$ cat config.mk
export PLATFORM = asap7
export DESIGN_NAME = tiny_nn_result_serializer
export DESIGN_NICKNAME = d
export VERILOG_FILES = /design/src/rtl/tiny_nn_result_serializer.sv
export SDC_FILE = /design/constraint.sdc
export NUM_CORES = 1
export LEC_CHECK = 0
export BUFFER_PORTS_ARGS = -buffer_cell BUFx2_ASAP7_75t_R
export CAP_MARGIN = 20
export CORE_UTILIZATION = 51
export CORNER = TC
export CTS_BUF_LIST = BUFx16f_ASAP7_75t_R
export CTS_CLUSTER_DIAMETER = 10
export DETAILED_ROUTE_END_ITERATION = 8
export PLACE_DENSITY = 0.78
export SLEW_MARGIN = 20
export SYNTH_ARGS = -nofsm -noshare
export SYNTH_HDL_FRONTEND = slang
export SYNTH_SLANG_ARGS = --single-unit
$ cat constraint.sdc
# times in ps, capacitances in fF
create_clock -name clk_i -period 552 [get_ports clk_i]
set_input_delay 55.2 -clock clk_i [delete_from_list [all_inputs] [get_ports clk_i]]
set_output_delay 55.2 -clock clk_i [all_outputs]
set_load 1 [all_outputs]
$ cat src/rtl/tiny_nn_result_serializer.sv
// Result buffer for the tiny NN core: queues accumulated fp_t results in a
// circular buffer and streams each entry out as bytes, LSB first, over valid/ready.

package tiny_nn_pkg;
  typedef logic [15:0] fp_t;
endpackage

module tiny_nn_result_serializer
  import tiny_nn_pkg::*;
#(
  parameter int unsigned Depth = 4
) (
  input  logic                       clk_i,
  input  logic                       rst_ni,
  input  fp_t                        result_i,
  input  logic                       result_capture_i,
  input  logic                       flush_i,
  output logic [7:0]                 out_data_o,
  output logic                       out_valid_o,
  input  logic                       out_ready_i,
  output logic [$clog2(Depth):0]     count_o,
  output logic                       full_o,
  output logic                       empty_o,
  output logic                       overflow_o
);

  localparam int unsigned FpW   = $bits(fp_t);
  localparam int unsigned Beats = FpW / 8;
  localparam int unsigned PtrW  = $clog2(Depth);
  localparam int unsigned CntW  = PtrW + 1;
  localparam int unsigned BeatW = (Beats > 1) ? $clog2(Beats) : 1;

  typedef logic [Beats-1:0][7:0] beats_t;

  fp_t             mem_q [Depth];
  logic [PtrW-1:0] wr_ptr_q, wr_ptr_d;
  logic [PtrW-1:0] rd_ptr_q, rd_ptr_d;
  logic [CntW-1:0] count_q, count_d;
  logic [BeatW-1:0] beat_q, beat_d;
  logic            overflow_q, overflow_d;

  logic   empty, full, handshake, last_beat, pop, push;
  beats_t head_bytes;

  assign empty     = (count_q == '0);
  assign full      = (count_q == CntW'(Depth));
  assign handshake = !empty && out_ready_i;
  assign last_beat = (beat_q == BeatW'(Beats - 1));
  assign pop       = handshake && last_beat && !flush_i;
  // A full buffer still accepts a capture when the head entry leaves this cycle.
  assign push      = result_capture_i && !flush_i && (!full || pop);

  always_comb begin
    wr_ptr_d   = wr_ptr_q;
    rd_ptr_d   = rd_ptr_q;
    count_d    = count_q;
    beat_d     = beat_q;
    overflow_d = overflow_q;
    if (flush_i) begin
      wr_ptr_d   = '0;
      rd_ptr_d   = '0;
      count_d    = '0;
      beat_d     = '0;
      overflow_d = 1'b0;
    end else begin
      if (handshake) begin
        beat_d = last_beat ? '0 : beat_q + BeatW'(1);
      end
      if (pop) begin
        rd_ptr_d = rd_ptr_q + PtrW'(1);
      end
      if (push) begin
        wr_ptr_d = wr_ptr_q + PtrW'(1);
      end
      case ({push, pop})
        2'b10:   count_d = count_q + CntW'(1);
        2'b01:   count_d = count_q - CntW'(1);
        default: count_d = count_q;
      endcase
      if (result_capture_i && full && !pop) begin
        overflow_d = 1'b1;
      end
    end
  end

  always_ff @(posedge clk_i or negedge rst_ni) begin
    if (!rst_ni) begin
      wr_ptr_q   <= '0;
      rd_ptr_q   <= '0;
      count_q    <= '0;
      beat_q     <= '0;
      overflow_q <= 1'b0;
    end else begin
      wr_ptr_q   <= wr_ptr_d;
      rd_ptr_q   <= rd_ptr_d;
      count_q    <= count_d;
      beat_q     <= beat_d;
      overflow_q <= overflow_d;
    end
  end

  // Entry storage carries no reset; only the control state above does.
  always_ff @(posedge clk_i) begin
    if (push) begin
      mem_q[wr_ptr_q] <= result_i;
    end
  end

  assign head_bytes  = beats_t'(mem_q[rd_ptr_q]);
  assign out_data_o  = empty ? 8'h00 : head_bytes[beat_q];
  assign out_valid_o = !empty;
  assign count_o     = count_q;
  assign full_o      = full;
  assign empty_o     = empty;
  assign overflow_o  = overflow_q;

endmodule
==> flow_summary_export.csv, run 1 <==
group,metric,value,unit
sta,fmaxAchievable,2450,MHz
clock_network,clk_latency,46,ps
power_and_ir_drop,vdd_drop_max,0.00360,V
global_routing,grt_pass1_wl,1.49,mm
synthesis,netlist_area,51.4,um^2
setup_path,critPathLaunchType,"flop",
clock_network,cts_tree,"done",
setup_path,r2r_end,"wr_ptr_q[1]$_DFFE_PN0P_",
sta,fin_tns_setup,0,ps
setup_path,r2r_start,"beat_q$_DFFE_PN0P_",
floorplan,rows,36,
finish,final_cell_mix,"65 x NAND2x1, 64 x DFFHQNx1, 59 x OA21x2",
setup_path,cp.arrival,353,ps
floorplan,initial_core_util,52.9,%
sta,fin_crit_sh,74.0,%
sta,final.setup.worst_slack,144,ps
synthesis,synth_top_cell_area_share,36.3,%
setup_path,required,497,ps
floorplan,die_area,145,um^2
synthesis,syn_avg_cell_area,0.134,um^2
setup_path,worst-path-buf-inv,1,
route,drc_errors,0,
power_and_ir_drop,cellLeakagePower,50.6,nW
route,wl_per_cell,1.84,um
route,antenna_left,0,
power_and_ir_drop,power,0.000624,W
synthesis,seq_area_frac_synth,43.0,%
setup_path,path_class,"reg2out",
setup_path,cpMaxStageDelayCell,"DFFASRHQNx1",
placed_design,post-place-cells,474,
route,totalWireLength,901,um
clock_network,root_buffer,"BUFx16f",
floorplan,core,97.1,um^2
finish,final_nets,434,
floorplan,boundaryPins,36,
sta,rsz0062_at_grt,"no",
clock_network,post-cts-setup-buffer-count,0,
setup_path,critPathMaxFanout,19,
global_routing,overflow,0,
setup_path,crit_chain,"NOR2x1, AOI22x1, OA211x2, BUFx2",
synthesis,yosys_register_bits,73,
clock_network,clockBufferDepth,2,
sta,tightest_slew,187,ps
floorplan,die_w,12.0,um
synthesis,synth_top_area_cell,"DFFHQNx1",
sta,hold_viol,0,
finish,syn2layout_area_growth,13.1,%
synthesis,yosysWarnings,1,
finish,fin_util,59.8,%
global_routing,grt_max_degree,42,
run_status,outcome,"finished, final reports clean",
clock_network,htree_levels,3,
route,wl_m2,384,um
setup_path,reg2regPathDepth,4,
synthesis,ys_types,28,
job,cap_violations,0,
sta,fin_skew,3.01,ps
setup_path,setup.worst_path.end_class,"output port",
placed_design,pre_cts_slack,197,ps
placed_design,routabilityCongestion,0.539,
synthesis,ys_top_cells_by_area,"DFFHQNx1 36%, OA21x2 12%, NAND2x1 11%",
sta,min_period,408,ps
sta,setup-violations-final,0,
finish,fin_cells,490,
route,via_count,3373,
power_and_ir_drop,power_density,10700,nW/um^2
global_routing,track_usage,7.90,%
route,route.m3.wl,412,um
placed_design,io_buffers,35,
clock_network,cts.sinks,73,
finish,drive_gt1_share,43.8,%
sta,relSlewSlack,41.6,%
finish,final_common_cell,"NAND2x1",
route,drtIter0Drc,95,
clock_network,clk_pin_slew,11,ps
finish,antenna_cells,0,
global_routing,grt_pass1_vias,3103,
clock_network,cts_inserted_buffers,9,
sta,finalMaxSlewViolations,0,
route,m4_wirelength,71,um
setup_path,r2r_setup_slack,209,ps
setup_path,crit_path_max_incr_delay,124,ps
synthesis,syn_inst,383,
route,viasPerCell,6.88,
placed_design,hpwl,595,um
clock_network,cts_hold_buf,0,
floorplan,die_h,12.0,um
clock_network,cts_resized,0,
setup_path,crit_family,"flip-flops",
hold_path,hp-class,"in2async",
route,dr.pass1.iters,4,
[cell families (layout without fill, tap and decap cells)]
kind of cell	after synthesis	after routing	synth area share (%)
AO/OA/AOI/OAI	138	138	28.3
other	1	9	0.0852
AND/OR/NAND/NOR	122	122	21.4
XOR/XNOR	3	3	0.937
buffers and inverters	46	73	6.39
flip-flops	73	73	43.0
[state kept, by name (all words and copies together), names as in the netlist]
register,cells
wr_ptr_q,2
rd_ptr_q,2
overflow_o,1
beat_q,1
mem_q,64
count_o,3
[routing by layer]
metal	vias up	global-route usage, %	share of wire [%]
M7	-	0	0
M6	0	0	0
M1	1345	-	-
M5	0	3.34	3.7
M3	157	14.6	46
M4	32	2.06	7.9
M2	1839	18.9	43
[worst max-delay path by stage]
stage / start / to / cells after the start
3_5_place_dp: rd_ptr_q[1]$_DFFE_PN0P_ / out_data_o[6] / 4
3_3_place_gp: rd_ptr_q[1]$_DFFE_PN0P_ / out_data_o[0] / 4
5_1_grt: rd_ptr_q[1]$_DFFE_PN0P_ / out_data_o[6] / 4
2_1_floorplan: rd_ptr_q[0]$_DFFE_PN0P_ / out_data_o[1] / 5
4_1_cts: rd_ptr_q[1]$_DFFE_PN0P_ / out_data_o[6] / 4
6_report: rd_ptr_q[1]$_DFFE_PN0P_ / out_data_o[6] / 4
[power breakdown]
| part | switching [W] | internal (W) | leakage, nW |
|---|---|---|---|
| logic | 0.0000570 | 0.000103 | 28.7 |
| clock network | 0.0000722 | 0.000140 | 6.06 |
| registers | 0.0000274 | 0.000224 | 15.8 |
| total | 0.000157 | 0.000467 | 50.6 |
[cell usage after synthesis (all sizes together)]
master     number
AND2           38
AND3            9
AO21           42
AOI211          2
AOI22           8
BUF            25
DFFASRHQN       9
DFFHQN         64
INV            21
NAND2          65
NOR2            2
OA21           59
OA211          18
OA33            1
OAI21           8
OR2             1
OR3             3
OR4             4
TIEHI           1
XNOR2           1
XOR2            2
[area by class of cell]
class                   count  area (um^2)
clock buffers              11         3.53
clock inverters             5        0.394
fillers                   516         39.0
inverters                  21        0.977
multi-input cells         263         26.0
flip-flops and latches     73         22.1
well taps                  72         2.10
tie cells                   9        0.394
repair buffers             36         2.64
[through the flow]
step / instance area, um^2 / hold WS (ps)
floorplan: 51.7 / 34.0
global placement: 54.1 / 57.6
detailed placement: 54.1 / 57.8
CTS: 58.1 / 9.38
global route: 58.1 / 9.36
finish: 58.1 / 9.62
No activity file was read; power rests on OpenSTA's default activity.
==> run 2, diff against run 1 <==
clock period = 405 ps   (was 552 ps; I/O delays follow)
==> run 2 against run 1 <==
  * Global-route usage rose by 0.11 points
  * Power rose by 32%
  * Combinational power rose by 36%
  * Utilization fell by 0.15 points
  * First-iteration DRC count rose by 36%
  * Count of clock-buffer cells in the layout fell by 1
  * Final cell count rose by 0.41%
  * Register-to-register slack got worse by 110 ps
==> flow_summary_export.csv, run 2 (synthesized netlist as in run 1, its figures left out) <==
group,metric,value,unit
run_status,outcome,"finished, final reports clean",
sta,finalMaxSlewViolations,0,
finish,n_fill_cell,499,
finish,multi_input_comb_area,26.0,um^2
sta,rsz0062_at_grt,"no",
setup_path,reg2regPathDepth,4,
setup_path,startpoint,"rd_ptr_q[0]$_DFFE_PN0P_",
route,viasPerCell,7.05,
setup_path,required,365,ps
clock_network,htree_levels,3,
placed_design,placed_area,54.4,um^2
floorplan,die_w,12.0,um
clock_network,clk_pin_slew,10,ps
sta,fin_skew,3.58,ps
setup_path,setup.worst_path.end_class,"output port",
setup_path,cpMaxStageDelayCell,"DFFASRHQNx1",
floorplan,core,97.1,um^2
sta,setup-violations-final,0,
placed_design,hpwl,644,um
sta,relSlewSlack,49.4,%
floorplan,initial_core_util,52.9,%
route,antenna_left,0,
clock_network,clockBufferDepth,2,
setup_path,path_class,"reg2out",
hold_path,hp-class,"in2async",
global_routing,track_usage,8.01,%
route,via_count,3468,
global_routing,grt_pass1_vias,3147,
setup_path,critPathLaunchType,"flop",
clock_network,cts.sinks,73,
finish,final_nets,438,
finish,seqCellArea,22.1,um^2
finish,final_common_cell,"NAND2x1",
placed_design,pre_cts_slack,109,ps
finish,fin_util,59.6,%
setup_path,r2r_start,"beat_q$_DFFE_PN0P_",
power_and_ir_drop,power,0.000824,W
finish,final_cell_mix,"65 x NAND2x1, 64 x DFFHQNx1, 59 x OA21x2",
global_routing,grt_pass1_wl,1.53,mm
setup_path,r2r_setup_slack,103,ps
power_and_ir_drop,cellLeakagePower,50.5,nW
global_routing,overflow,0,
sta,fin_crit_sh,85.6,%
finish,antenna_cells,0,
sta,fin_tns_setup,0,ps
floorplan,die_area,145,um^2
floorplan,rows,36,
finish,largest_reg_flops,64,
power_and_ir_drop,power_density,14200,nW/um^2
clock_network,clk_latency,47,ps
finish,top_register,"mem_q",
sta,fmaxAchievable,2890,MHz
power_and_ir_drop,vdd_drop_max,0.00541,V
clock_network,cts_resized,0,
route,dr.pass1.iters,4,
route,drtIter0Drc,129,
placed_design,routabilityCongestion,0.558,
setup_path,critPathMaxFanout,41,
placed_design,io_buffers,35,
global_routing,grt_max_degree,42,
clock_network,cts_inserted_buffers,9,
sta,tightest_slew,162,ps
finish,drive_gt1_share,44.0,%
finish,postLayoutCellArea,57.9,um^2
setup_path,r2r_end,"mem_q[0][2]$_DFFE_PP_",
route,totalWireLength,923,um
floorplan,boundaryPins,36,
setup_path,cp.arrival,306,ps
clock_network,post-cts-setup-buffer-count,0,
sta,min_period,346,ps
setup_path,crit_chain,"BUFx3, AND2x2, AO21x1, AOI22x1, OA211x2, BUFx2",
clock_network,root_buffer,"BUFx16f",
sta,final.setup.worst_slack,58.5,ps
route,wl_per_cell,1.88,um
sta,hold_viol,0,
setup_path,crit_end,"out_data_o[0]",
job,cap_violations,0,
setup_path,crit_path_max_incr_delay,57,ps
floorplan,die_h,12.0,um
route,drc_errors,0,
finish,syn2layout_area_growth,12.8,%
clock_network,cts_tree,"done",
[run 2: changes by cell type in the layout (fill, tap and decap cells not counted)]
| cell | previous run | this run |
|---|---|---|
| INVx5 | 1 | 0 |
| BUFx16f | 11 | 10 |
| INVx6 | 1 | 0 |
| BUFx2 | 35 | 36 |
| INVx2 | 5 | 6 |
| BUFx3 | 1 | 4 |
[run 2: report_power, final]
part	total (W)	switching, W	internal [W]
sequential	0.000346	0.0000401	0.000306
clock	0.000260	0.0000895	0.000171
combinational	0.000217	0.0000766	0.000140
total	0.000824	0.000206	0.000617
[run 2: what timing repair did]
item,4_1_cts,5_1_grt
hold endpoints to repair,9,0
hold buffers,1,0
endpoints found under the setup margin,0,0
[run 2: layout make-up]
class,count,area share (%)
tap,72,3.63
clock buffer,10,5.54
sequential,73,38.1
clock inverter,4,0.403
timing repair buffer,40,5.14
tie,9,0.680
inverter,21,1.69
multi-input combinational,263,44.8
[run 2: how the worst min path moves through the flow]
stage / to / start / cells after the start
after floorplan: beat_q$_DFFE_PN0P_ / rst_ni / 0
after global placement: count_o[2]$_DFFE_PN0P_ / rst_ni / 1
after detailed placement: count_o[2]$_DFFE_PN0P_ / rst_ni / 1
after CTS: wr_ptr_q[0]$_DFFE_PN0P_ / rst_ni / 2
after global routing: beat_q$_DFFE_PN0P_ / rst_ni / 2
final: wr_ptr_q[0]$_DFFE_PN0P_ / rst_ni / 2
[run 2: layer usage]
metal  GRT usage, %  wire [um]  part of all wire, %
M2             20.7        396                   43
M3             13.9        408                   44
M4             1.66         82                  8.9
M5             3.23         35                  3.8
M6                0          0                    0
M7                0          0                    0
[run 2: per-stage QoR]
step	instances	hold WS [ps]
2_1_floorplan	391	19.3
3_3_place_gp	477	42.2
3_5_place_dp	477	43.3
4_1_cts	492	11.6
5_1_grt	492	11.4
6_report	492	10.8
[run 2: worst max-delay path, delay by kind of cell, from the launching register on]
| kind | cells | cell delay (ps) |
|---|---|---|
| buf+inv | 2 | 77 |
| compound gates | 3 | 77 |
| flops | 1 | 57 |
| simple gates | 1 | 37 |
==> run 3, diff against run 2 <==
PLACE_DENSITY = 0.81   (was 0.78)
clock period = 310 ps   (was 405 ps; I/O delays follow)
==> run 3 against run 2 <==
  * Clock power grew 53%
  * Routed wire length up 3.6%
  * Non-clock buffer count rose by 17
  * Utilization rose by 3.1 points
  * Sequential share of layout area down 1.9 points
  * Register-to-register slack worse by 65 ps
  * Critical path depth increased by 1
  * Critical endpoint is now out_data_o[5]
  * Highest routed layer unchanged
==> flow_summary_export.csv, run 3 (synthesized netlist as in run 1, its figures left out) <==
group,metric,value,unit
power_and_ir_drop,seq_power_share,39.4,%
power_and_ir_drop,pwr-share-clk,35.0,%
power_and_ir_drop,power_density,18700,nW/um^2
placed_design,io_buffers,35,
run_status,outcome,"finished, final reports clean",
clock_network,htree_levels,3,
setup_path,crit_chain,"BUFx6f, INVx3, BUFx12f, AO21x1, AOI22x1, OA211x2, BUFx2",
setup_path,path_class,"reg2out",
sta,min_period,302,ps
route,drc_errors,0,
power_and_ir_drop,p_comb_share,25.5,%
finish,largest_reg_flops,64,
setup_path,required,279,ps
setup_path,crit_end,"out_data_o[5]",
setup_path,startpoint,"rd_ptr_q[0]$_DFFE_PN0P_",
finish,syn2layout_area_growth,18.6,%
floorplan,boundaryPins,36,
setup_path,r2r_start,"beat_q$_DFFE_PN0P_",
floorplan,die_h,12.0,um
sta,tightest_slew,73.1,ps
floorplan,rows,36,
setup_path,critPathMaxFanout,22,
route,wl_per_cell,1.87,um
floorplan,initial_core_util,52.9,%
clock_network,root_buffer,"BUFx16f",
sta,fmaxAchievable,3310,MHz
power_and_ir_drop,cellLeakagePower,57.4,nW
setup_path,r2r_setup_slack,38,ps
finish,antenna_cells,0,
route,drtIter0Drc,136,
sta,hold_viol,0,
clock_network,cts_inserted_buffers,9,
placed_design,routabilityCongestion,0.561,
floorplan,die_area,145,um^2
sta,fin_skew,5.20,ps
route,viasPerCell,6.77,
sta,fin_tns_setup,0,ps
finish,final_common_cell,"NAND2x1",
placed_design,pre_cts_slack,42.9,ps
floorplan,die_w,12.0,um
finish,drive_gt1_share,47.2,%
clock_network,cts_tree,"done",
setup_path,cp.arrival,271,ps
setup_path,crit_path_max_incr_delay,58,ps
finish,top_register,"mem_q",
finish,final_cell_mix,"65 x NAND2x1, 64 x DFFHQNx1, 59 x OA21x2",
sta,finalMaxSlewViolations,0,
power_and_ir_drop,p_int,0.000857,W
global_routing,grt_pass1_vias,3252,
sta,relSlewSlack,77.1,%
floorplan,core,97.1,um^2
setup_path,reg2regPathDepth,5,
placed_design,hpwl,631,um
setup_path,r2r_end,"wr_ptr_q[1]$_DFFE_PN0P_",
sta,setup-violations-final,0,
global_routing,track_usage,8.19,%
clock_network,clockBufferDepth,2,
setup_path,cpMaxStageDelayCell,"DFFASRHQNx1",
setup_path,setup.worst_path.end_class,"output port",
global_routing,grt_max_degree,23,
setup_path,critPathLaunchType,"flop",
global_routing,overflow,0,
route,dr.pass1.iters,3,
hold_path,hp-class,"in2reg",
clock_network,cts.sinks,73,
power_and_ir_drop,sw_frac_of_total,24.6,%
power_and_ir_drop,vdd_drop_max,0.00693,V
finish,final_nets,455,
route,via_count,3459,
route,totalWireLength,956,um
power_and_ir_drop,netSwitchingPower,0.000280,W
route,antenna_left,0,
clock_network,clk_latency,48,ps
sta,fin_crit_sh,97.6,%
job,cap_violations,0,
sta,final.setup.worst_slack,7.56,ps
power_and_ir_drop,power,0.00114,W
global_routing,grt_pass1_wl,1.55,mm
clock_network,clk_pin_slew,11,ps
[run 3: changes by cell type in the layout (fill, tap and decap cells not counted), moves of 2 or more]
cell     previous run  this run
BUFx3               4        12
BUFx6f              0         6
INVx1              18        15
BUFx12f             0         2
BUFx16f            10        12
INVx3               1         3
[run 3: routing by layer]
metal | track usage [%] | vias to the layer above | routed length, um
M1 | - | 1387 | -
M2 | 19.6 | 1862 | 378
M3 | 15.6 | 185 | 459
M4 | 2.88 | 25 | 96
M5 | 1.94 | 0 | 22
M6 | 0 | 0 | 0
M7 | 0 | - | 0
[run 3: timing repair]
action / in CTS / in global routing
setup buffers: 4 / 0
hold endpoints to repair: 9 / 3
resized for setup: 6 / 8
pin swaps: 0 / 9
cloned: 2 / 0
hold buffers: 1 / 1
setup endpoints to repair: 8 / 8
[run 3: worst min path at each step]
stage                                   endpoint  cells past startpoint  slack, ps     from
final                     count_o[0]$_DFFE_PN0P_                      2         11  flush_i
after global routing      count_o[0]$_DFFE_PN0P_                      2         10  flush_i
after CTS                 count_o[0]$_DFFE_PN0P_                      2        0.4   rst_ni
after detailed placement  count_o[0]$_DFFE_PN0P_                      1         34   rst_ni
after global placement    count_o[0]$_DFFE_PN0P_                      1         33   rst_ni
after floorplan               beat_q$_DFFE_PN0P_                      0         10   rst_ni
[run 3: critical path, delay by kind of cell (launching register included)]
kind,cells,cell delay [ps]
buf+inv,4,78
compound gates,3,80
flops,1,58
[run 3: metrics by stage]
stage,area [um^2],util [%],hold slack (ps),std cells
after global placement,55.6,57.2,32.6,487
after detailed placement,55.6,57.2,33.6,487
after global routing,60.9,62.7,9.66,511
after floorplan,51.7,-,9.84,391
final,60.9,62.7,10.5,511
after CTS,60.5,62.3,0.416,510
[run 3: cell type report]
type	instances	area (um^2)
clock buffer	12	3.85
clock inverter	4	0.306
fill	482	36.2
inverter	21	1.04
multi-input combinational	263	26.0
sequential	73	22.1
tap	72	2.10
tie	9	0.394
timing repair buffer	57	5.15
[run 3: power by group through the flow]
stage	Clock (W)	Combinational, W	Sequential, W
after floorplan	0	0.000259	0.000449
after global placement	0	0.000283	0.000454
after detailed placement	0	0.000285	0.000455
after CTS	0.000400	0.000290	0.000448
after global routing	0.000409	0.000303	0.000453
final	0.000398	0.000290	0.000448
